This run uses the IHP SG13G2 PDK with a modified .lib file. The gates' delay, capacitance and power values were changed, so the results differ from those of the original IHP SG13G2. The other PDK files (.lef, .gds, wire RC) are unchanged.

--- config.mk ---
export PLATFORM = ihp-sg13g2
export DESIGN_NAME = rr_decode_arbiter_flat
export DESIGN_NICKNAME = d
export VERILOG_FILES = /design/src/rtl/rr_arb_pkg.sv /design/src/rtl/rr_decode_arbiter_if.sv /design/src/rtl/onehot_decode.sv /design/src/rtl/rr_decode_arbiter.sv /design/src/flat_wrapper.sv
export SDC_FILE = /design/constraint.sdc
export NUM_CORES = 1
export LEC_CHECK = 0
export BUFFER_PORTS_ARGS = -buffer_cell sg13g2_buf_2
export CAP_MARGIN = 10
export CORE_MARGIN = 20
export CORE_UTILIZATION = 60
export CTS_CLUSTER_DIAMETER = 120
export DETAILED_ROUTE_END_ITERATION = 7
export GPL_TIMING_DRIVEN = 0
export HOLD_SLACK_MARGIN = 0.08
export LIB_FILES = /design/modified/sg13g2_stdcell_typ_1p20V_25C.lib
export PLACE_DENSITY = 0.86
export SETUP_SLACK_MARGIN = 0.3
export SYNTH_ARGS = -nofsm -noshare
export SYNTH_HDL_FRONTEND = slang
export SYNTH_SLANG_ARGS = --single-unit
--- constraint.sdc ---
create_clock -name clk -period 3.6 [get_ports clk]
set_input_delay 0.72 -clock clk [delete_from_list [all_inputs] [get_ports clk]]
set_output_delay 0.72 -clock clk [all_outputs]
set_load 0.05 [all_outputs]
--- src/rtl/rr_arb_pkg.sv ---
// rr_arb_pkg: shared types and constants for the round-robin decode arbiter.
//   arb_state_e : arbiter FSM states (IDLE, BUSY)
//   NUM_REQ     : number of requesters / one-hot select lines
//   IDX_W       : width of the binary owner index
//   HOLD_W      : width of the grant hold counter (timeout build only)
package rr_arb_pkg;

  localparam int NUM_REQ = 8;
  localparam int IDX_W   = 3;
  localparam int HOLD_W  = 8;

  typedef enum logic [0:0] {
    IDLE = 1'b0,
    BUSY = 1'b1
  } arb_state_e;

endpackage

--- src/rtl/rr_decode_arbiter_if.sv ---
// rr_decode_arbiter_if: request/grant bundle between the requesting agents
// and the arbiter.
//   enable      : global enable (agents -> arbiter)
//   req[7:0]    : level-sensitive request vector (agents -> arbiter)
//   done        : single-cycle release pulse from the owner (agents -> arbiter)
//   grant[7:0]  : registered one-hot grant (arbiter -> agents)
//   grant_idx   : binary index of the current / last owner
//   grant_valid : high while grant is non-zero
//   timeout     : one-cycle pulse on a forced release
// Modports: master = requesting side, slave = arbiter side.
interface rr_decode_arbiter_if;
  import rr_arb_pkg::*;

  logic               enable;
  logic [NUM_REQ-1:0] req;
  logic               done;
  logic [NUM_REQ-1:0] grant;
  logic [IDX_W-1:0]   grant_idx;
  logic               grant_valid;
  logic               timeout;

  modport master (
    output enable, req, done,
    input  grant, grant_idx, grant_valid, timeout
  );

  modport slave (
    input  enable, req, done,
    output grant, grant_idx, grant_valid, timeout
  );

endinterface

--- src/rtl/onehot_decode.sv ---
// onehot_decode: combinational 3-to-8 one-hot decoder with enable.
//   idx_i    : binary index
//   en_i     : decoder enable; output is all zeros when low
//   onehot_o : one-hot select, bit idx_i set when enabled
module onehot_decode
  import rr_arb_pkg::*;
(
  input  logic [IDX_W-1:0]   idx_i,
  input  logic               en_i,
  output logic [NUM_REQ-1:0] onehot_o
);

  localparam logic [NUM_REQ-1:0] ONE = {{(NUM_REQ-1){1'b0}}, 1'b1};

  // Expand the index into a single set bit, or nothing when disabled.
  always_comb begin
    onehot_o = {NUM_REQ{1'b0}};
    if (en_i) begin
      onehot_o = ONE << idx_i;
    end else begin
      onehot_o = {NUM_REQ{1'b0}};
    end
  end

endmodule

--- src/rtl/rr_decode_arbiter.sv ---
// rr_decode_arbiter: round-robin arbiter owning one 3-to-8 one-hot select.
// A winner is picked from IDLE, its grant is held until release (done,
// request drop, enable low, or forced timeout), and every release is
// followed by at least one all-zero grant cycle (break-before-make).
//   MAX_HOLD : max grant length in cycles (1..255), timeout build only
//   clk      : rising-edge clock
//   rst      : synchronous active-high reset
//   bus      : rr_decode_arbiter_if.slave (enable/req/done in, grant out)
// Optional feature macro: ARB_TIMEOUT_EN enables the hold counter and the
// forced release with a one-cycle timeout pulse; otherwise timeout is 0.
module rr_decode_arbiter
  import rr_arb_pkg::*;
#(
  parameter int MAX_HOLD = 16
) (
  input  logic                  clk,
  input  logic                  rst,
  rr_decode_arbiter_if.slave    bus
);

  if (MAX_HOLD < 1 || MAX_HOLD > 255) begin : g_bad_max_hold
    $error("rr_decode_arbiter: MAX_HOLD must be in 1..255");
  end

  arb_state_e         state_q, state_d;
  logic [IDX_W-1:0]   ptr_q, ptr_d;
  logic [IDX_W-1:0]   idx_q, idx_d;
  logic [NUM_REQ-1:0] grant_q, grant_d;
  logic               valid_q, valid_d;
  logic               timeout_q, timeout_d;
  logic               dec_en;
  logic               norm_release;
  logic [IDX_W-1:0]   pick;

`ifdef ARB_TIMEOUT_EN
  localparam logic [HOLD_W-1:0] HOLD_LAST = HOLD_W'(MAX_HOLD - 1);
  logic [HOLD_W-1:0]  hold_q, hold_d;
`endif

  // First set request bit scanning cyclically upward from the pointer.
  function automatic logic [IDX_W-1:0] rr_pick(
    input logic [NUM_REQ-1:0] r,
    input logic [IDX_W-1:0]   p
  );
    logic [IDX_W-1:0] cand;
    logic [IDX_W-1:0] win;
    logic             found;
    win   = p;
    found = 1'b0;
    for (int i = 0; i < NUM_REQ; i++) begin
      cand = p + IDX_W'(i);
      if (!found && r[cand]) begin
        win   = cand;
        found = 1'b1;
      end else begin
        win   = win;
      end
    end
    return win;
  endfunction

  assign pick = rr_pick(bus.req, ptr_q);

  // Next-state, pointer and owner selection.
  always_comb begin
    state_d      = state_q;
    ptr_d        = ptr_q;
    idx_d        = idx_q;
    dec_en       = 1'b0;
    timeout_d    = 1'b0;
    norm_release = bus.done | ~bus.req[idx_q] | ~bus.enable;
`ifdef ARB_TIMEOUT_EN
    hold_d       = hold_q;
`endif
    case (state_q)
      IDLE: begin
        if (bus.enable && (bus.req != {NUM_REQ{1'b0}})) begin
          idx_d   = pick;
          dec_en  = 1'b1;
          state_d = BUSY;
`ifdef ARB_TIMEOUT_EN
          hold_d  = {HOLD_W{1'b0}};
`endif
        end else begin
          state_d = IDLE;
        end
      end
      BUSY: begin
`ifdef ARB_TIMEOUT_EN
        if (norm_release || (hold_q == HOLD_LAST)) begin
          // The pulse marks only releases caused purely by the hold limit.
          timeout_d = ~norm_release;
`else
        if (norm_release) begin
`endif
          ptr_d   = idx_q + {{(IDX_W-1){1'b0}}, 1'b1};
          state_d = IDLE;
        end else begin
          dec_en  = 1'b1;
`ifdef ARB_TIMEOUT_EN
          if (hold_q != {HOLD_W{1'b1}}) begin
            hold_d = hold_q + {{(HOLD_W-1){1'b0}}, 1'b1};
          end else begin
            hold_d = hold_q;
          end
`endif
        end
      end
      default: begin
        state_d = IDLE;
      end
    endcase
    valid_d = dec_en;
  end

  onehot_decode u_dec (
    .idx_i    (idx_d),
    .en_i     (dec_en),
    .onehot_o (grant_d)
  );

  // State and output registers.
  always_ff @(posedge clk) begin
    if (rst) begin
      state_q   <= IDLE;
      ptr_q     <= {IDX_W{1'b0}};
      idx_q     <= {IDX_W{1'b0}};
      grant_q   <= {NUM_REQ{1'b0}};
      valid_q   <= 1'b0;
      timeout_q <= 1'b0;
`ifdef ARB_TIMEOUT_EN
      hold_q    <= {HOLD_W{1'b0}};
`endif
    end else begin
      state_q   <= state_d;
      ptr_q     <= ptr_d;
      idx_q     <= idx_d;
      grant_q   <= grant_d;
      valid_q   <= valid_d;
      timeout_q <= timeout_d;
`ifdef ARB_TIMEOUT_EN
      hold_q    <= hold_d;
`endif
    end
  end

  assign bus.grant       = grant_q;
  assign bus.grant_idx   = idx_q;
  assign bus.grant_valid = valid_q;
  assign bus.timeout     = timeout_q;

endmodule

--- src/flat_wrapper.sv ---
// flat-port wrapper written by rule: the top's interface ports become plain ports
module rr_decode_arbiter_flat import rr_arb_pkg::*;
#(
  parameter int MAX_HOLD = 16
)
  (clk, rst, bus_enable, bus_req, bus_done, bus_grant, bus_grant_idx, bus_grant_valid, bus_timeout);
  rr_decode_arbiter_if bus_i ();
  input  logic clk;
  input  logic rst;
  input wire logic [$bits(bus_i.enable)-1:0] bus_enable;
  input wire logic [$bits(bus_i.req)-1:0] bus_req;
  input wire logic [$bits(bus_i.done)-1:0] bus_done;
  output wire logic [$bits(bus_i.grant)-1:0] bus_grant;
  output wire logic [$bits(bus_i.grant_idx)-1:0] bus_grant_idx;
  output wire logic [$bits(bus_i.grant_valid)-1:0] bus_grant_valid;
  output wire logic [$bits(bus_i.timeout)-1:0] bus_timeout;
  assign bus_i.enable = bus_enable;
  assign bus_i.req = bus_req;
  assign bus_i.done = bus_done;
  assign bus_grant = bus_i.grant;
  assign bus_grant_idx = bus_i.grant_idx;
  assign bus_grant_valid = bus_i.grant_valid;
  assign bus_timeout = bus_i.timeout;
  rr_decode_arbiter #(.MAX_HOLD(MAX_HOLD)) u_core (.clk(clk), .rst(rst), .bus(bus_i));
endmodule
--- ihp-sg13g2_excerpts/config.mk ---
# Excerpt of ihp-sg13g2/config.mk
# A value set with ?= is a default, which the design's own settings replace.
export DONT_USE_CELLS += \
sg13g2_lgcp_1 \
sg13g2_sighold \
sg13g2_slgcp_1 \
sg13g2_dfrbp_2
export CORE_MARGIN ?= 17.5
export PLACE_DENSITY ?= 0.65
export MIN_ROUTING_LAYER    ?= Metal2
export MAX_ROUTING_LAYER    ?= Metal5
--- ihp-sg13g2_excerpts/tech.lef ---
# Excerpt of ihp-sg13g2/lef/sg13g2_tech.lef
LAYER Metal2
  TYPE ROUTING ;
  DIRECTION VERTICAL ;
  PITCH 0.48 ;
  WIDTH 0.20 ;
END Metal2
LAYER Metal3
  TYPE ROUTING ;
  DIRECTION HORIZONTAL ;
  PITCH 0.42 ;
  WIDTH 0.20 ;
END Metal3
LAYER Metal4
  TYPE ROUTING ;
  DIRECTION VERTICAL ;
  PITCH 0.48 ;
  WIDTH 0.20 ;
END Metal4
LAYER Metal5
  TYPE ROUTING ;
  DIRECTION HORIZONTAL ;
  PITCH 0.42 ;
  WIDTH 0.20 ;
END Metal5
# Excerpt of ihp-sg13g2/lef/sg13g2_stdcell.lef
SITE CoreSite
  CLASS CORE ;
  SIZE 0.48 BY 3.78 ;
END CoreSite
--- ihp-sg13g2_excerpts/setRC.tcl ---
# Excerpt of ihp-sg13g2/setRC.tcl
# kohm/um and pF/um, for estimates until the routed wires are extracted.
set_layer_rc -layer Metal2 -resistance 2.53519E-03 -capacitance 1.69121E-04
set_layer_rc -layer Metal3 -resistance 1.54329E-03 -capacitance 1.82832E-04
set_layer_rc -layer Metal4 -resistance 6.31424E-04 -capacitance 1.66454E-04
set_layer_rc -layer Metal5 -resistance 6.84051E-04 -capacitance 8.57431E-05
set_wire_rc -signal -resistance 2.07259E-03 -capacitance 1.73072E-04
set_wire_rc -clock -resistance 2.48603E-03 -capacitance 1.44812E-04
--- ihp-sg13g2_excerpts/modified/cells.lib ---
/* modified .lib: these are not the original PDK's values */
/* Excerpt of the modified library that the flow read. Cells: for some kinds of gate, the type with
   the most total area after synthesis of run 1. It also covers part of the worst setup path after
   synthesis of run 1. Delay tables are given for some arcs of that path, cut to the rows and
   columns near its slews and loads. Of an arc's conditions, only those that set its delay on the
   path are kept. Further tables are examples, with their first few index points only. Other cells,
   attributes and tables are omitted. */
/* /design/modified/sg13g2_stdcell_typ_1p20V_25C.lib (modified) */
library (sg13g2_stdcell_typ_1p20V_25C) {
  delay_model : table_lookup;
  capacitive_load_unit (1,pf);
  leakage_power_unit : "1pW";
  time_unit : "1ns";
  voltage_unit : "1V";
  nom_voltage : 1.2;
  power_lut_template (POWER_7x7ds1) {
    variable_1 : input_transition_time;
    variable_2 : total_output_net_capacitance;
  }
  lu_table_template (TIMING_DELAY_7x7ds1) {
    variable_1 : input_net_transition;
    variable_2 : total_output_net_capacitance;
  }
  power_lut_template (passive_POWER_7x1ds1) {
    variable_1 : input_transition_time;
  }
  cell (sg13g2_a221oi_1) {
    area : 14.5152;
    cell_leakage_power : 168.906;
    pin (Y) {
      direction : "output";
      function : "!((A1*A2)+(B1*B2)+C1)";
      timing () {
        related_pin : "B2";
        timing_sense : negative_unate;
        timing_type : combinational;
        when : "(A1 * !A2 * B1 * !C1)";
        cell_fall (TIMING_DELAY_7x7ds1) {
          index_1 ("0.0186, 0.0966");
          index_2 ("0.001, 0.0234, 0.039");
          values ( \
            "0.0813153, 0.235628, 0.34059", \
            "0.130411, 0.296856, 0.402638" \
          );
        }
      }
    }
    pin (A1) {
      direction : "input";
      capacitance : 0.0024919;
    }
    pin (A2) {
      direction : "input";
      capacitance : 0.00252207;
    }
    pin (B1) {
      direction : "input";
      capacitance : 0.00245661;
    }
    pin (B2) {
      direction : "input";
      capacitance : 0.0025373;
    }
    pin (C1) {
      direction : "input";
      capacitance : 0.00239896;
    }
  }
  cell (sg13g2_and2_2) {
    area : 10.8864;
    pin (X) {
      direction : "output";
      function : "(A*B)";
      timing () {
        related_pin : "A";
        timing_sense : positive_unate;
        timing_type : combinational;
        cell_fall (TIMING_DELAY_7x7ds1) {
          index_1 ("0.0186, 0.0966");
          index_2 ("0.001, 0.0468");
          values ( \
            "0.082967, 0.159217", \
            "0.128368, 0.205874" \
          );
        }
      }
    }
    pin (A) {
      direction : "input";
      capacitance : 0.00248787;
    }
    pin (B) {
      direction : "input";
      capacitance : 0.00250216;
    }
  }
  cell (sg13g2_and4_1) {
    area : 14.5152;
    cell_leakage_power : 173.176;
    pin (X) {
      direction : "output";
      function : "(A*B*C*D)";
    }
    pin (A) {
      direction : "input";
      capacitance : 0.00232237;
    }
    pin (B) {
      direction : "input";
      capacitance : 0.00244587;
    }
    pin (C) {
      direction : "input";
      capacitance : 0.00244137;
    }
    pin (D) {
      direction : "input";
      capacitance : 0.00244917;
    }
  }
  cell (sg13g2_buf_8) {
    area : 23.5872;
    cell_leakage_power : 782.74;
    pin (X) {
      direction : "output";
      function : "A";
      timing () {
        related_pin : "A";
        timing_sense : positive_unate;
        timing_type : combinational;
        cell_fall (TIMING_DELAY_7x7ds1) {
          index_1 ("0.0186, 0.0966");
          index_2 ("0.001, 0.1872");
          values ( \
            "0.0674537, 0.137585", \
            "0.107212, 0.178638" \
          );
        }
      }
    }
    pin (A) {
      direction : "input";
      capacitance : 0.00633868;
    }
  }
  cell (sg13g2_dfrbpq_1) {
    area : 48.9888;
    cell_leakage_power : 510.516;
    pin (Q) {
      direction : "output";
      function : "IQ";
      timing () {
        related_pin : "CLK";
        timing_sense : non_unate;
        timing_type : rising_edge;
        cell_rise (TIMING_DELAY_7x7ds1) {
          index_1 ("0.0186, 0.0966");
          index_2 ("0.001, 0.0234");
          values ( \
            "0.234468, 0.332334", \
            "0.290824, 0.389553" \
          );
        }
      }
    }
    pin (CLK) {
      direction : "input";
      capacitance : 0.00227114;
      internal_power () {
        rise_power (passive_POWER_7x1ds1) {
          index_1 ("0.0186, 0.0966");
          values ( \
            "0.0125934, 0.012153" \
          );
        }
      }
    }
    pin (D) {
      direction : "input";
      capacitance : 0.00116409;
    }
    pin (RESET_B) {
      direction : "input";
      capacitance : 0.00417106;
    }
    ff (IQ,IQN) {
      clear : "RESET_B'";
      clocked_on : "CLK";
      next_state : "D";
    }
  }
  cell (sg13g2_inv_1) {
    area : 5.4432;
    cell_leakage_power : 61.7431;
    pin (Y) {
      direction : "output";
      function : "!(A)";
      timing () {
        related_pin : "A";
        timing_sense : negative_unate;
        timing_type : combinational;
        cell_rise (TIMING_DELAY_7x7ds1) {
          index_1 ("0.0186, 0.0966, 0.174");
          index_2 ("0.001, 0.0234, 0.039");
          values ( \
            "0.0277623, 0.114611, 0.172985", \
            "0.0537751, 0.171962, 0.232662", \
            "0.0667701, 0.217391, 0.28517" \
          );
        }
      }
    }
    pin (A) {
      direction : "input";
      capacitance : 0.00237998;
    }
  }
  cell (sg13g2_mux4_1) {
    area : 38.1024;
    cell_leakage_power : 441.726;
    pin (X) {
      direction : "output";
      function : "(A0*(!S0*!S1))+(A1*(S0*!S1))+(A2*(!S0*S1))+(A3*(S0*S1))";
      timing () {
        related_pin : "A0";
        timing_sense : positive_unate;
        timing_type : combinational;
        cell_rise (TIMING_DELAY_7x7ds1) {
          index_1 ("0.0186, 0.0966, 0.174");
          index_2 ("0.001, 0.0234, 0.039");
          values ( \
            "0.159492, 0.251923, 0.304085", \
            "0.197717, 0.290305, 0.342487", \
            "0.229683, 0.323371, 0.375577" \
          );
        }
      }
      internal_power () {
        related_pin : "S1";
        rise_power (POWER_7x7ds1) {
          index_1 ("0.0186, 0.0966");
          index_2 ("0.001, 0.0234");
          values ( \
            "0.00780829, 0.00812245", \
            "0.00811636, 0.00849688" \
          );
        }
      }
    }
    pin (A0) {
      direction : "input";
      capacitance : 0.00200333;
    }
    pin (A1) {
      direction : "input";
      capacitance : 0.00198701;
    }
    pin (A2) {
      direction : "input";
      capacitance : 0.00200236;
    }
    pin (A3) {
      direction : "input";
      capacitance : 0.00204682;
    }
    pin (S0) {
      direction : "input";
      capacitance : 0.00593912;
    }
    pin (S1) {
      direction : "input";
      capacitance : 0.003613;
    }
  }
  cell (sg13g2_nand2_1) {
    area : 7.2576;
    cell_leakage_power : 60.9342;
    pin (Y) {
      direction : "output";
      function : "!(A*B)";
      timing () {
        related_pin : "A";
        timing_sense : negative_unate;
        timing_type : combinational;
        cell_rise (TIMING_DELAY_7x7ds1) {
          index_1 ("0.0186, 0.0966, 0.174");
          index_2 ("0.001, 0.0234, 0.039");
          values ( \
            "0.0206734, 0.0790429, 0.118387", \
            "0.0397721, 0.117857, 0.158605", \
            "0.0493032, 0.14861, 0.194225" \
          );
        }
      }
    }
    pin (A) {
      direction : "input";
      capacitance : 0.00242418;
    }
    pin (B) {
      direction : "input";
      capacitance : 0.00250162;
    }
  }
  cell (sg13g2_nor2_1) {
    area : 7.2576;
    cell_leakage_power : 94.5328;
    pin (Y) {
      direction : "output";
      function : "!(A+B)";
    }
    pin (A) {
      direction : "input";
      capacitance : 0.00252376;
    }
    pin (B) {
      direction : "input";
      capacitance : 0.00242282;
    }
  }
  cell (sg13g2_nor4_2) {
    area : 21.7728;
    pin (Y) {
      direction : "output";
      function : "!(A+B+C+D)";
      timing () {
        related_pin : "C";
        timing_sense : negative_unate;
        timing_type : combinational;
        cell_rise (TIMING_DELAY_7x7ds1) {
          index_1 ("0.0186, 0.0966");
          index_2 ("0.001, 0.0468");
          values ( \
            "0.116192, 0.465463", \
            "0.14626, 0.498639" \
          );
        }
      }
    }
    pin (A) {
      direction : "input";
      capacitance : 0.00477987;
    }
    pin (B) {
      direction : "input";
      capacitance : 0.00474524;
    }
    pin (C) {
      direction : "input";
      capacitance : 0.00470781;
    }
    pin (D) {
      direction : "input";
      capacitance : 0.0045932;
    }
  }
  cell (sg13g2_o21ai_1) {
    area : 9.072;
    cell_leakage_power : 105.111;
    pin (Y) {
      direction : "output";
      function : "!((A1+A2)*B1)";
      timing () {
        related_pin : "A2";
        timing_sense : negative_unate;
        timing_type : combinational;
        cell_rise (TIMING_DELAY_7x7ds1) {
          index_1 ("0.0186, 0.0966");
          index_2 ("0.001, 0.0234");
          values ( \
            "0.0666715, 0.246655", \
            "0.100203, 0.287271" \
          );
        }
      }
      internal_power () {
        related_pin : "B1";
        rise_power (POWER_7x7ds1) {
          index_1 ("0.0186, 0.0966, 0.174");
          index_2 ("0.001, 0.0234");
          values ( \
            "0.00153626, 0.00200214", \
            "0.00139714, 0.00178803", \
            "0.00153165, 0.00165681" \
          );
        }
      }
    }
    pin (A1) {
      direction : "input";
      capacitance : 0.00246123;
    }
    pin (A2) {
      direction : "input";
      capacitance : 0.00243864;
    }
    pin (B1) {
      direction : "input";
      capacitance : 0.00234303;
    }
  }
  cell (sg13g2_or2_1) {
    area : 9.072;
    cell_leakage_power : 74.6817;
    pin (X) {
      direction : "output";
      function : "(A+B)";
    }
    pin (A) {
      direction : "input";
      capacitance : 0.00254281;
    }
    pin (B) {
      direction : "input";
      capacitance : 0.00236603;
    }
  }
  cell (sg13g2_or4_1) {
    area : 14.5152;
    pin (X) {
      direction : "output";
      function : "(A+B+C+D)";
      timing () {
        related_pin : "B";
        timing_sense : positive_unate;
        timing_type : combinational;
        cell_fall (TIMING_DELAY_7x7ds1) {
          index_1 ("0.0186, 0.0966, 0.174");
          index_2 ("0.001, 0.0234, 0.039");
          values ( \
            "0.29556, 0.437261, 0.504477", \
            "0.338797, 0.480754, 0.548265", \
            "0.371081, 0.514032, 0.581926" \
          );
        }
      }
    }
    pin (A) {
      direction : "input";
      capacitance : 0.00266549;
    }
    pin (B) {
      direction : "input";
      capacitance : 0.00257206;
    }
    pin (C) {
      direction : "input";
      capacitance : 0.00253832;
    }
    pin (D) {
      direction : "input";
      capacitance : 0.00245376;
    }
  }
  cell (sg13g2_tiehi) {
    area : 7.2576;
    cell_leakage_power : 59.8081;
    pin (L_HI) {
      direction : "output";
      function : "1";
    }
  }
  cell (sg13g2_xnor2_1) {
    area : 14.5152;
    cell_leakage_power : 136.337;
    pin (Y) {
      direction : "output";
      function : "!(A^B)";
      timing () {
        related_pin : "A";
        timing_sense : non_unate;
        timing_type : combinational;
        cell_rise (TIMING_DELAY_7x7ds1) {
          index_1 ("0.0186, 0.0966, 0.174");
          index_2 ("0.001, 0.0234, 0.039");
          values ( \
            "0.0565719, 0.193872, 0.287401", \
            "0.0852153, 0.227326, 0.321234", \
            "0.103009, 0.256222, 0.350941" \
          );
        }
      }
    }
    pin (A) {
      direction : "input";
      capacitance : 0.00410391;
    }
    pin (B) {
      direction : "input";
      capacitance : 0.00371447;
    }
  }
}
(results with the modified .lib)
* After elaboration in Yosys (flattened, before gate mapping)
Index checks and enable logic that the tools add are counted.
** Operators by class
- $add $sub $neg :: 8
- Magnitude comparators :: 9
- Shifts and indexed selects :: 1
- Multiplexer cells :: 37
- Bitwise logic cells :: 6
- Reductions and logical operators :: 18
** Operator list (count)
- $lt 3x4->1 const B :: 9
- $bmux 1 s3 :: 9
- $mux 3 :: 9
- $mux 1 :: 18
- $add 3x3->3 const B :: 4
- $logic_and 1x1->1 :: 8
- $reduce_bool 8->1 :: 1
- $shl 1x3->8 const A :: 1
- $logic_not 1->1 :: 7
- $add 3x1->3 const B :: 2
- $add 3x2->3 const B :: 2
- $not 1->1 :: 4
- $or 1x1->1 :: 2
- $pmux 1 s2 :: 1
- $reduce_and 2->1 :: 1
- $reduce_or 2->1 :: 1
** Word-level totals
- Flip-flop bits (word level) :: 15
- Bits of input ports :: 12
- Output and inout port bits :: 13

* Logic depth before layout (Yosys ltp)
Gate-level depths: netlist of run 1.
- Word-level depth :: 27
- Gate-level depth with buffers :: 11

* Cells and area by module
From an unflattened synthesis of run 1, not the netlist that was laid out.
** Unflattened totals
- Cells, all modules :: 169
- Area total of the unflattened synthesis :: 2612.7 µm²
** Modules (own cells, without submodules)
- rr_decode_arbiter :: instances 1, cells an instance 156, area an instance 2492.9 µm², seq. area each 734.8 µm²
- onehot_decode :: instances 1, cells an instance 13, area an instance 119.8 µm², seq. area each 0.0 µm²

* Least setup slack after synthesis of run 1
Ideal clock, no wire load.
- Path type :: input port to flip-flop
- Start :: in bus_req[0]
- End :: reg u_core.grant_q[2], in the netlist u_core.bus.grant[2]
- Library setup time :: 215 ps
- Arrival time :: 2349 ps
- Path slack :: 1036 ps
- Cell stages on the path :: 10
- Cells stage by stage :: buf_8 > o21ai_1 > a221oi_1 > a21o_1 > a221oi_1 > buf_2 > a221oi_1 > or4_1 > and2_2 > nor4_2
** Between the ends
- Longest elaborated chain between the ends :: 27
- Elaborated cells between the ends (all ways) :: 59
- Those cells by class :: shift: 1; mux: 37; bitwise: 4; reduce/logical: 17
** Ends and longest elaborated chain
- from (decl) :: line flat_wrapper.sv:11 : input wire logic [$bits(bus_i.req)-1:0] bus_req;
- $bmux 1 s3 :: line rr_decode_arbiter.sv:52 : if (!found && r[cand]) begin
- $mux 1 (implied by the code) :: line rr_decode_arbiter.sv:52
- $mux 1 :: line rr_decode_arbiter.sv:52
- $logic_not 1->1 :: line rr_decode_arbiter.sv:52
- $logic_and 1x1->1 :: line rr_decode_arbiter.sv:52
- $mux 1 :: line rr_decode_arbiter.sv:52
- $logic_not 1->1 :: line rr_decode_arbiter.sv:52
- $logic_and 1x1->1 :: line rr_decode_arbiter.sv:52
- [... 11 more ...]
- $logic_and 1x1->1 :: line rr_decode_arbiter.sv:52
- $mux 1 :: line rr_decode_arbiter.sv:52
- $logic_not 1->1 :: line rr_decode_arbiter.sv:52
- $logic_and 1x1->1 :: line rr_decode_arbiter.sv:52
- $mux 3 :: line rr_decode_arbiter.sv:52
- $mux 3 :: line rr_decode_arbiter.sv:77 : if (bus.enable && (bus.req != {NUM_REQ{1'b0}})) begin
- $mux 3 :: line rr_decode_arbiter.sv:75 : case (state_q)
- $shl 1x3->8 :: line onehot_decode.sv:19 : onehot_o = ONE << idx_i;
- to (signal assigned) :: line rr_decode_arbiter.sv:128 : grant_q <= {NUM_REQ{1'b0}};
- to (signal assigned) :: line rr_decode_arbiter.sv:138 : grant_q <= grant_d;
- to (decl) :: line rr_decode_arbiter.sv:28 : logic [NUM_REQ-1:0] grant_q, grant_d;
Parallel ways exist; a longest one is shown, timed or not. The select of a mux whose other input is x is not followed.
A chain may end at the register's enable or synchronous reset.

* Worst setup path after layout of run 1
- Start :: reg u_core.ptr_q[1]
- End :: reg u_core.grant_q[5], in the netlist u_core.bus.grant[5]
** Between the ends
- Longest elaborated chain between the ends :: 27
- Elaborated cells between the ends (all ways) :: 54
- Those cells by class :: add/sub: 7; shift: 1; mux: 32; reduce/logical: 14
** Ends and longest elaborated chain
- from (decl) :: line rr_decode_arbiter.sv:26 : logic [IDX_W-1:0] ptr_q, ptr_d;
- from (signal assigned) :: line rr_decode_arbiter.sv:126 : ptr_q <= {IDX_W{1'b0}};
- from (signal assigned) :: line rr_decode_arbiter.sv:136 : ptr_q <= ptr_d;
- branches (longest 23 deep; another with $add 3x1->3)
- $mux 3 * :: line rr_decode_arbiter.sv:52
- $mux 3 * :: line rr_decode_arbiter.sv:77
- $mux 3 * :: line rr_decode_arbiter.sv:75
- $shl 1x3->8 * :: line onehot_decode.sv:19
Every way passes the cells marked *. The select of a mux whose other input is x is not followed.

* Use of the excerpt's cells after synthesis of run 1
** Instances and area
- dfrbpq_1 :: count 15, total area 734.8 µm²
- mux4_1 :: count 10, total area 381.0 µm²
- o21ai_1 :: count 14, total area 127.0 µm²
- nor2_1 :: count 13, total area 94.3 µm²
- xnor2_1 :: count 6, total area 87.1 µm²
- nand2_1 :: count 11, total area 79.8 µm²
- inv_1 :: count 14, total area 76.2 µm²
- a221oi_1 :: count 5, total area 72.6 µm²
- and4_1 :: count 5, total area 72.6 µm²
- buf_8 :: count 2, total area 47.2 µm²
- or2_1 :: count 5, total area 45.4 µm²
- nor4_2 :: count 2, total area 43.5 µm²
- or4_1 :: count 1, total area 14.5 µm²
- and2_2 :: count 1, total area 10.9 µm²
- tiehi :: count 1, total area 7.3 µm²
- types not in the excerpt (21) :: count 70, total area 783.7 µm²
- total :: count 175, total area 2677.9 µm²

* Slew, load and delay along the worst setup path after synthesis of run 1
Ideal clock, no wire load.
** Start of the path
- Path type :: input port to flip-flop
- Arrival at the input port :: 0.7200 ns
** Arc by arc
- buf_8 :: pins A -> X, transitions fall -> fall, slew at the input 0.0000 ns, fanout 8, output load 0.0180 pF, arc delay 0.0643 ns, arrival at the output 0.7843 ns
- o21ai_1 :: pins A2 -> Y, transitions fall -> rise, slew at the input 0.0232 ns, fanout 1, output load 0.0024 pF, arc delay 0.0804 ns, arrival at the output 0.8647 ns
- a221oi_1 :: pins B1 -> Y, transitions rise -> fall, slew at the input 0.0706 ns, fanout 1, output load 0.0022 pF, arc delay 0.1173 ns, arrival at the output 0.9820 ns
- a21o_1 :: pins B1 -> X, transitions fall -> fall, slew at the input 0.1112 ns, fanout 2, output load 0.0049 pF, arc delay 0.2256 ns, arrival at the output 1.2076 ns
- a221oi_1 :: pins A2 -> Y, transitions fall -> rise, slew at the input 0.0562 ns, fanout 1, output load 0.0020 pF, arc delay 0.2313 ns, arrival at the output 1.4389 ns
- buf_2 :: pins A -> X, transitions rise -> rise, slew at the input 0.1554 ns, fanout 8, output load 0.0204 pF, arc delay 0.1525 ns, arrival at the output 1.5914 ns
- a221oi_1 :: pins B2 -> Y, transitions rise -> fall, slew at the input 0.0611 ns, fanout 1, output load 0.0025 pF, arc delay 0.1191 ns, arrival at the output 1.7105 ns
- or4_1 :: pins B -> X, transitions fall -> fall, slew at the input 0.1119 ns, fanout 2, output load 0.0049 pF, arc delay 0.3698 ns, arrival at the output 2.0802 ns
- and2_2 :: pins A -> X, transitions fall -> fall, slew at the input 0.0787 ns, fanout 4, output load 0.0142 pF, arc delay 0.1402 ns, arrival at the output 2.2204 ns
- nor4_2 :: pins C -> Y, transitions fall -> rise, slew at the input 0.0472 ns, fanout 1, output load 0.0012 pF, arc delay 0.1284 ns, arrival at the output 2.3488 ns
** At the end point
- Arrival time :: 2.3488 ns
- Required time :: 3.3852 ns
- Path slack :: 1.0364 ns

(results with the modified .lib)
==> results.ini, run 1 <==
[sta]
timing.final.crit_share = 0.800
tns_ps = 0
drv_fanout = 0
period_needed_ps = 2880
final.setup.worst_slack_ps = 721
finalHoldViolCount = 0
fin_skew_ps = 8.77
max_slew_margin = 0.888
rsz0062_at_grt = false
slew_viol_final = 0
fmax_mhz = 347
setup_viol = 0
worst_pin_slew_ps = 280

[clocking]
clock_latency_ps = 190
cts_setup_buffers = 0
clock-root-buffer = buf_2
ctsLongestPathBuffers = 2
htree_levels = 2
path_clk_slew_ps = 50
tritoncts = built
numCtsBuffers = 5
cts.sinks = 15
cts_hold_buf = 0
cts_resized = 0

[floorplanning]
die-width_um = 107
placementRows = 16
coreArea_um2 = 4010
initial_core_util = 0.668
dieArea_um2 = 11400
taps = 0
die_y_um = 107
io_pins = 25

[layout]
antenna_cells = 0
syn_to_final_growth_pct = 14.4
layout-drive-gt1-share = 0.171
nNetsFinal = 235
fillCellCount = 187

[pwr]
intPower_uw = 380
clkPwrFrac = 0.119
leakage_nw = 76.8
power.share.switching = 0.258
p_per_area_nw_per_um2 = 167
ir_drop_mv = 1.43
p_sw_uw = 132
seqPwrFrac = 0.537
p_comb_frac = 0.344

[yosys]
synth_largest_area_cell = dfrbpq_1
syn_area_um2 = 2680
synth_seq_cells = 15
yosysWarnings = 1
yosys.cell_count.top_type = dfrbpq_1
netlist_top_cells_count = dfrbpq_1 (15), inv_1 (14), o21ai_1 (14)
avgSynthCellArea_um2 = 15.3
syn_inst = 175
ys.flop_type = dfrbpq_1
synthDistinctLibCells = 36
ys_seq_area_frac = 0.274
synth_top_area_frac = 0.274
synth_area_leaders = dfrbpq_1 (27%), mux4_1 (14%), mux2_1 (6.1%)

[route]
final_antenna_net_count = 0
drc = 0
first_pass_iters = 4
drt-total-wl_um = 5540
vias_per_cell = 6.52
metal3_length_um = 2390
wl_per_cell_um = 24.9
drtIter0Drc = 131
dr_total_vias = 1447
metal2Wirelength_um = 2780
dr_wl_metal4_um = 368

[worst_setup_path]
crit_path_max_fanout = 8
cp.arrival_ps = 2880
cpPeakStageDelay_ps = 330
path_buf_inv = 6
r2r_slack_ps = 720
start_kind = register
cp-endpoint = u_core.bus.grant[5]$_SDFF_PP0_
cpMostUsedCell = buf_1
r2r_end = u_core.bus.grant[5]$_SDFF_PP0_
cp_num_cells = 13
cp_top_family = buffers and inverters
path_cells = buf_4 -> buf_1 -> buf_2 -> buf_1 -> mux4_1 -> mux2_1 -> mux2_1 -> a22oi_1 -> nand3_1 -> a221oi_1 -> buf_2 -> buf_1 -> and4_1
crit_start = u_core.ptr_q[1]$_SDFFE_PP0P_
r2r_cells = 13
path_class = reg2reg
cp-end-kind = register
critPathSlowestCell = dfrbpq_1
required_ps = 3600
r2r_start = u_core.ptr_q[1]$_SDFFE_PP0P_

[global_routing]
grt_start_max_net_pins = 9
grt_antenna_before_repair = 0
grt_pass1_vias = 1441
grt_overflow = 0
grt_usage = 0.0728
grt_pass1_wl_um = 9060

[worst_hold_path]
worstHoldPathType = reg2reg
hold_path_depth = 5

[placement]
hpwl_um = 4490
port-buffer-count = 20
place.gp.congestion = 0.493
post-place-ws_ps = 700

[outcome]
outcome = finished clean

[job]
cap_viol_max_count = 0

==> worst min-delay path by stage <==
stage | from | endpoint | slack (ps)
floorplan | u_core.ptr_q[2]$_SDFFE_PP0P_ | u_core.ptr_q[2]$_SDFFE_PP0P_ | 570
global placement | u_core.state_q$_SDFF_PP0_ | u_core.ptr_q[2]$_SDFFE_PP0P_ | 590
detailed placement | u_core.bus.grant_idx[2]$_SDFF_PP0_ | u_core.ptr_q[2]$_SDFFE_PP0P_ | 620
CTS | u_core.bus.grant_idx[2]$_SDFF_PP0_ | u_core.ptr_q[2]$_SDFFE_PP0P_ | 630
global route | u_core.state_q$_SDFF_PP0_ | u_core.ptr_q[2]$_SDFFE_PP0P_ | 700
finish | u_core.bus.grant_idx[2]$_SDFF_PP0_ | u_core.ptr_q[2]$_SDFFE_PP0P_ | 640
==> through the flow <==
stage | instance area (um^2) | hold WS, ps | util | total power [mW] | std cells
6_report | 3060 | 636 | 0.764 | 0.513 | 222
5_1_grt | 3060 | 699 | 0.764 | 0.537 | 222
4_1_cts | 3060 | 631 | 0.764 | 0.511 | 222
3_5_place_dp | 3010 | 617 | 0.752 | 0.452 | 216
3_3_place_gp | 2960 | 585 | 0.739 | 0.441 | 209
2_1_floorplan | 2780 | 573 | - | 0.410 | 189
==> per-layer routing <==
layer	vias to the layer above	part of all wire	GRT usage
Metal4	0	0.066	0.00305
Metal3	71	0.43	0.113
Metal2	647	0.50	0.185
Metal1	729	-	-
Metal5	-	0	0
==> power by group through the flow <==
stage / clock [mW] / sequential, mW / combinational [mW]
finish: 0.0610 / 0.275 / 0.176
global route: 0.0684 / 0.276 / 0.193
CTS: 0.0621 / 0.275 / 0.174
detailed placement: 0 / 0.279 / 0.172
global placement: 0 / 0.279 / 0.162
floorplan: 0 / 0.291 / 0.119
==> cell type report <==
type                    instances  area [um^2]  share of cell area
multi-input cells             129         1690               0.553
flip-flops and latches         15          735               0.240
repair buffers                 27          232              0.0758
plain buffers                  13          142              0.0462
tie cells                      16          116              0.0379
inverters                      16         94.3              0.0308
clock buffers                   5         45.4              0.0148
clock inverters                 1         5.44             0.00178
==> layout by cell type (no fill, tap or decap) <==
master    Yosys  layout
inv_2         1       1
nor4_1        5       5
o21ai_1      14      14
inv_4         1       1
a22oi_1       4       4
tielo         1       1
mux2_1        9       9
nor3_1        2       2
a21o_1        5       5
and3_1        5       5
xor2_1        1       1
and2_1        6       6
nand3b_1      2       2
a21oi_1       7       7
or2_1         5       5
mux4_1       10      10
buf_4         1       1
nand4_1       2       2
nor4_2        2       2
and2_2        1       1
buf_1         6      13
buf_8         2       2
a221oi_1      5       5
and4_1        5       5
inv_1        14      15
nand2_1      11      11
buf_2         4      29
or4_1         1       1
dfrbpq_1     15      15
nor2_1       13      13
nand3_1       3       3
a21oi_2       1       1
nand2b_1      2       2
tiehi         1      15
xnor2_1       6       6
nor2b_1       2       2
==> tightest hold or removal path, stage by stage (launching register included) <==
cell and delay, ps:
dfrbpq_1 280, inv_1 100, xnor2_1 90, nand2_1 40
o21ai_1 40, nor2_1 40
==> sequential cells by signal, summed over array words and instances (netlist names) <==
register and flops:
u_core.ptr_q 3, u_core.state_q 1, u_core.bus.grant_idx 3, u_core.bus.grant 8
==> kinds of logic (layout without fill, tap and decap cells) <==
family,after synthesis,in the layout,share of synthesized area
xor+xnor,7,7,0.0379
mux,19,19,0.203
buf+inv,29,62,0.0881
flops,15,15,0.274
other cells,2,16,0.00542
simple gates,67,67,0.247
compound gates,36,36,0.144
(Power assumes the default switching activity.)
==> run 2, diff against run 1 <==
- ABC_AREA: unset -> 1
- CORE_UTILIZATION: 60 -> 58
- PLACE_DENSITY: 0.86 -> 0.84
- clock period: 3.6 -> 2.72 ns (I/O delays scaled with it)
(results with the modified .lib)
==> run 2 against run 1 <==
Synthesized area down 1.7%. Routed wire length down 11%. First-iteration DRC count down 31%. Count of clock-buffer cells in the layout unchanged. Highest routed layer unchanged.
==> results.ini, run 2 <==
[route]
wl_per_cell_um = 17.9  ; -28%
metal2Wirelength_um = 2540  ; -8.7%
vias_per_cell = 5.38  ; -17%
dr_wl_metal4_um = 67  ; -82%
metal3_length_um = 2300  ; -3.6%
first_pass_iters = 4  ; unchanged
drc = 0  ; unchanged
final_antenna_net_count = 0  ; unchanged
drtIter0Drc = 91  ; -31%
dr_total_vias = 1475  ; +1.9%
drt-total-wl_um = 4910  ; -11%

[yosys]
netlist_top_cells_count = nand2_1 (81), nand3_1 (35), inv_1 (19)
synth-xor-area-share = 0.0386  ; +0.000652
syn_area_um2 = 2630  ; -1.7%
syn_inst = 228  ; +30%
synth_largest_area_cell = dfrbpq_1
yosysWarnings = 1  ; unchanged
avgSynthCellArea_um2 = 11.5  ; -25%
synth_seq_cells = 15  ; unchanged
ys.flop_type = dfrbpq_1
synth_top_area_frac = 0.279  ; +0.00471
yosys.cell_count.top_type = nand2_1
ys_seq_area_frac = 0.279  ; +0.00471
synth_area_leaders = dfrbpq_1 (28%), nand2_1 (22%), nand3_1 (12%)
synthMuxAreaShare = 0  ; -0.203
synth-compound-area-share = 0.0448  ; -0.0988
synthDistinctLibCells = 27  ; -25%
yosys.area_share.simple = 0.507  ; +0.259
synth_comb_area_leader = simple AND/OR/NAND/NOR gates

[worst_setup_path]
cp-end-kind = register
crit_start = u_core.ptr_q[0]$_SDFFE_PP0P_
path_class = reg2reg
required_ps = 2710  ; -890 ps
start_kind = register
r2r_start = u_core.ptr_q[0]$_SDFFE_PP0P_
crit_path_max_fanout = 8  ; unchanged
cp.arrival_ps = 2110  ; -770 ps

[clocking]
path_clk_slew_ps = 40  ; about the same
tritoncts = built
clock-root-buffer = buf_2
clock_latency_ps = 180  ; about the same
cts_setup_buffers = 0  ; unchanged
htree_levels = 2  ; unchanged
cts_resized = 0  ; unchanged
cts_hold_buf = 0  ; unchanged
numCtsBuffers = 5  ; unchanged
ctsLongestPathBuffers = 2  ; unchanged
cts.sinks = 15  ; unchanged

[layout]
final_common_cell = nand2_1
layout-drive-gt1-share = 0.204  ; +0.0332
final_cell_mix = nand2_1 (81), nand3_1 (35), buf_2 (29)
nNetsFinal = 287  ; +22%
antenna_cells = 0  ; unchanged
syn_to_final_growth_pct = 14.5
post-route-util = 0.698  ; -0.0662
largest_reg_flops = 8  ; unchanged

[floorplanning]
die_y_um = 107  ; +0.53%
die-width_um = 107  ; +0.53%
dieArea_um2 = 11500  ; +1.1%
coreArea_um2 = 4320  ; +7.8%
placementRows = 17  ; +1
io_pins = 25  ; unchanged
taps = 0  ; unchanged
initial_core_util = 0.610  ; -0.0588

[pwr]
ir_drop_mv = 1.62  ; +13%
leakage_nw = 85.9  ; +12%
p_per_area_nw_per_um2 = 228  ; +36%

[global_routing]
grt_pass1_vias = 1482  ; +2.8%
grt_overflow = 0  ; unchanged
grt_start_max_net_pins = 9  ; unchanged
grt_antenna_before_repair = 0  ; unchanged
grt_usage = 0.0652  ; -0.00755
grt_pass1_wl_um = 8470  ; -6.5%

[placement]
post-place-ws_ps = 631  ; -69.2 ps
port-buffer-count = 23  ; +15%
place.gp.congestion = 0.543  ; +10%
hpwl_um = 4200  ; -6.5%

[sta]
final.setup.worst_slack_ps = 600  ; -121 ps
drv_fanout = 0  ; unchanged
fin_skew_ps = 1.71  ; -7.06 ps
max_slew_margin = 0.915  ; +0.0269
timing.final.crit_share = 0.779  ; -0.0203
worst_pin_slew_ps = 212  ; -67.5 ps
fmax_mhz = 472  ; +36%
slew_viol_final = 0  ; unchanged
rsz0062_at_grt = false
period_needed_ps = 2120  ; -759 ps
tns_ps = 0  ; unchanged
setup_viol = 0  ; unchanged
finalHoldViolCount = 0  ; unchanged

[worst_hold_path]
min_from = u_core.bus.grant_idx[2]$_SDFF_PP0_
worstHoldPathType = reg2reg

[job]
cap_viol_max_count = 0  ; unchanged

[outcome]
outcome = finished clean

run 2: changes by cell type after synthesis, moves of 9 or more:
cell,delta
nand2_1,+70
nand2_2,+12
mux4_1,-10
nand3_1,+32
mux2_1,-9
run 2: cell type report:
type	count	area [um^2]
tie	16	116
sequential	15	735
multi-input combinational	179	1550
fill	276	1300
inverter	25	161
clock buffer	5	45.4
clock inverter	1	5.44
buffer	7	169
timing repair buffer	26	230
run 2: stage by stage:
stage	hold slack (ps)	std cells	power, mW	instance area (um^2)
5_1_grt	600	274	0.730	3020
4_1_cts	566	274	0.687	3020
6_report	560	274	0.688	3020
3_3_place_gp	533	265	0.604	2940
2_1_floorplan	493	242	0.552	2730
3_5_place_dp	541	268	0.611	2960
run 2: logic make-up after synthesis:
| logic type | count (synthesis) |
|---|---|
| AO/OA/AOI/OAI | 13 |
| XOR/XNOR | 7 |
| buffers and inverters | 32 |
| flip-flops | 15 |
| other | 2 |
| AND/OR/NAND/NOR | 159 |
run 2: worst max-delay path, stage by stage, from the launching register on:
cell and delay (ps):
dfrbpq_1 310, buf_16 110, inv_8 40, buf_16 70, buf_1 170, nand2_2 60
nand3_1 120, nand3_1 100, nand2_2 60, nor2_2 130, nand2_2 80, inv_2 40
nand4_1 160, o21ai_1 140, nand2b_1 110, nand3_1 140, nor2_1 110
run 2: power by group:
| group | switching (mW) | total (mW) | internal, mW |
|---|---|---|---|
| Combinational | 0.154 | 0.241 | 0.0873 |
| Sequential | 0.00790 | 0.369 | 0.361 |
| Clock | 0.0406 | 0.0773 | 0.0366 |
| Total | 0.203 | 0.688 | 0.485 |
run 2: layer usage:
layer   GRT usage  up-vias  part of all wire
Metal1          -      809                 -
Metal2      0.159      652              0.52
Metal5          0        -                 0
Metal4          0        0             0.014
Metal3      0.108       14              0.47
run 2: path summary, 6_finish.rpt:
path,end,slack [ps],cells after the start
min,u_core.bus.grant_idx[2]$_SDFF_PP0_,560,4
max,u_core.bus.grant[3]$_SDFF_PP0_,600,16
max reg2reg,u_core.bus.grant[3]$_SDFF_PP0_,600,16
min reg2reg,u_core.bus.grant_idx[2]$_SDFF_PP0_,560,4
==> run 3, diff against run 2 <==
- clock period: 2.72 -> 2.03 ns (I/O delays scaled with it)
(results with the modified .lib)
==> run 3 against run 2 <==
Hold slack got worse by 45 ps. Register-to-register slack got worse by 570 ps. Combinational power increased by 81%. Flip-flop and latch count unchanged. Via count increased by 20%. Core utilization increased by 12 points. Sequential share of layout area decreased by 3.4 points. Fmax increased by 5.9%. Cell count increased by 16%. Total power increased by 51%. Global-route usage increased by 1.2 points. First-iteration DRC count increased by 32%. Largest cell class unchanged.
==> results.ini, run 3 (same netlist as run 2, synthesis figures left out) <==
[floorplanning]
io_pins = 25  ; unchanged
taps = 0  ; unchanged
die-width_um = 107  ; unchanged
die_y_um = 107  ; unchanged
coreArea_um2 = 4320  ; unchanged
initial_core_util = 0.610  ; unchanged
placementRows = 17  ; unchanged
dieArea_um2 = 11500  ; unchanged

[clocking]
cts.sinks = 15  ; unchanged
path_clk_slew_ps = 50  ; about the same
ctsLongestPathBuffers = 2  ; unchanged
numCtsBuffers = 5  ; unchanged
clock-root-buffer = buf_2
tritoncts = built
clock_latency_ps = 170  ; about the same
cts_hold_buf = 0  ; unchanged
htree_levels = 2  ; unchanged

[worst_setup_path]
crit_path_max_fanout = 8  ; unchanged
path_class = reg2reg
crit_start = u_core.ptr_q[0]$_SDFFE_PP0P_
cp_top_family = simple AND/OR/NAND/NOR gates
path_cells = buf_16 -> buf_8 -> buf_8 -> nand2_1 -> nand3_1 -> nand3_1 -> nand2_2 -> nor2_2 -> buf_1 -> nand4_1 -> nand2_1 -> nand2_1 -> nand2_2 -> inv_4 -> nand2_2 -> nand2_1 -> nand3_1 -> nand3_1 -> nor2_1
required_ps = 2010  ; -700 ps
cp.arrival_ps = 1980  ; -130 ps
cpPeakStageDelay_ps = 300  ; about the same
path_buf_inv = 5  ; unchanged
r2r_start = u_core.ptr_q[0]$_SDFFE_PP0P_
critPathSlowestCell = dfrbpq_2
start_kind = register
cp-end-kind = register

[worst_hold_path]
min_from = rst
worstHoldPathType = in2reg

[global_routing]
grt_overflow = 0  ; unchanged
grt_start_max_net_pins = 9  ; unchanged
grt_pass1_wl_um = 9940  ; +17%
grt_antenna_before_repair = 0  ; unchanged
grt_usage = 0.0769  ; +0.0117
grt_pass1_vias = 1664  ; +12%

[sta]
max_slew_margin = 0.902  ; -0.0130
worst_hold_slack_ps = 515  ; -45.1 ps
period_needed_ps = 2000  ; -119 ps
setup_viol = 0  ; unchanged
rsz0062_at_grt = true
finalHoldViolCount = 0  ; unchanged
worst_pin_slew_ps = 245  ; +32.6 ps
tns_ps = 0  ; unchanged
fin_skew_ps = 3.50  ; +1.79 ps
timing.final.crit_share = 0.986  ; +0.206
slew_viol_final = 0  ; unchanged
drv_fanout = 0  ; unchanged
fmax_mhz = 500  ; +5.9%

[route]
first_pass_iters = 4  ; unchanged
dr_total_vias = 1773  ; +20%
drtIter0Drc = 120  ; +32%
final_antenna_net_count = 0  ; unchanged
drc = 0  ; unchanged
wl_per_cell_um = 20.0  ; +12%
drt-total-wl_um = 6380  ; +30%
vias_per_cell = 5.56  ; +3.2%

[job]
cap_viol_max_count = 0  ; unchanged

[placement]
hpwl_um = 4200  ; unchanged
port-buffer-count = 23  ; unchanged
place.gp.congestion = 0.543  ; unchanged
dpl-instance-area_um2 = 2960  ; unchanged
place_inst = 268  ; unchanged

[layout]
stdcell_area_um2 = 3520  ; +17%
post-route-util = 0.816  ; +0.118
final_common_cell = nand2_1
largest_reg_flops = 8  ; unchanged
nNetsFinal = 332  ; +16%
fillCellCount = 206  ; -25%
multi_input_area_um2 = 1620  ; +4.3%
finalNonFillerCells = 319  ; +16%
seqCellArea_um2 = 738  ; +0.49%
syn_to_final_growth_pct = 33.8
final_cell_mix = nand2_1 (66), buf_1 (44), nand3_1 (35)
layout-drive-gt1-share = 0.257  ; +0.0527
antenna_cells = 0  ; unchanged

[pwr]
leakage_nw = 71.4  ; -17%
ir_drop_mv = 4.17  ; +160%
p_per_area_nw_per_um2 = 294  ; +29%

[outcome]
outcome = finished clean

==> run 3: cell count changes in the layout (fill, tap and decap cells not counted), moves of 2 or more <==
cell      previous run  this run
buf_16               2         4
nor2_1               8         6
dfrbpq_2             0         2
dfrbpq_1            15        13
inv_4                1         3
nand2_1             81        66
buf_1                4        44
nand2_2             12        27
nor2_2               3         5
==> run 3: worst paths after layout <==
| check | end | slack, ps | cells after the start |
|---|---|---|---|
| hold / removal | u_core.bus.grant_idx[1]$_SDFF_PP0_ | 520 | 4 |
| setup / recovery | u_core.bus.grant[0]$_SDFF_PP0_ | 30 | 19 |
| hold reg to reg | u_core.ptr_q[0]$_SDFFE_PP0P_ | 570 | 2 |
| setup reg to reg | u_core.bus.grant[0]$_SDFF_PP0_ | 30 | 19 |
==> run 3: layout make-up <==
cell class / instances / area share
timing repair buffer: 71 / 0.187
tie: 16 / 0.0330
clock inverter: 1 / 0.00154
clock buffer: 5 / 0.0129
buffer: 7 / 0.0479
multi-input combinational: 179 / 0.460
sequential: 15 / 0.210
inverter: 25 / 0.0484
==> run 3: repair_timing <==
| action | 4_1_cts | 5_1_grt |
|---|---|---|
| pin swaps | 24 | 22 |
| gates resized for setup | 23 | 13 |
| setup endpoints to repair | 11 | 13 |
| setup buffers | 37 | 8 |
==> run 3: metal layers <==
metal | global-route usage | wire [um] | up-vias
Metal1 | - | - | 897
Metal2 | 0.197 | 3270 | 806
Metal3 | 0.119 | 2710 | 70
Metal4 | 0.00173 | 392 | 0
Metal5 | 0 | 0 | -
==> run 3: worst reg2reg max path, stage delays in order (launching register included) <==
cell      delay [ps]
dfrbpq_2         300
buf_16            90
buf_8             80
buf_8             90
nand2_1           50
nand3_1          120
nand3_1           90
nand2_2           60
nor2_2           110
buf_1            100
nand4_1          150
nand2_1           90
nand2_1           70
nand2_2           40
inv_4             40
nand2_2           30
nand2_1           40
nand3_1           50
nand3_1          110
nor2_1            90
==> run 3: power by group <==
part / switching [mW] / internal, mW / total (mW)
combinational: 0.256 / 0.181 / 0.437
clock: 0.0545 / 0.0491 / 0.104
sequential: 0.0111 / 0.485 / 0.496
==> run 3: through the flow <==
step	total power, mW	worst slack, ps
after floorplan	0.740	439
after global placement	0.809	165
after detailed placement	0.819	-59.4
after CTS	0.988	159
after global routing	1.10	-129
final	1.04	28.8
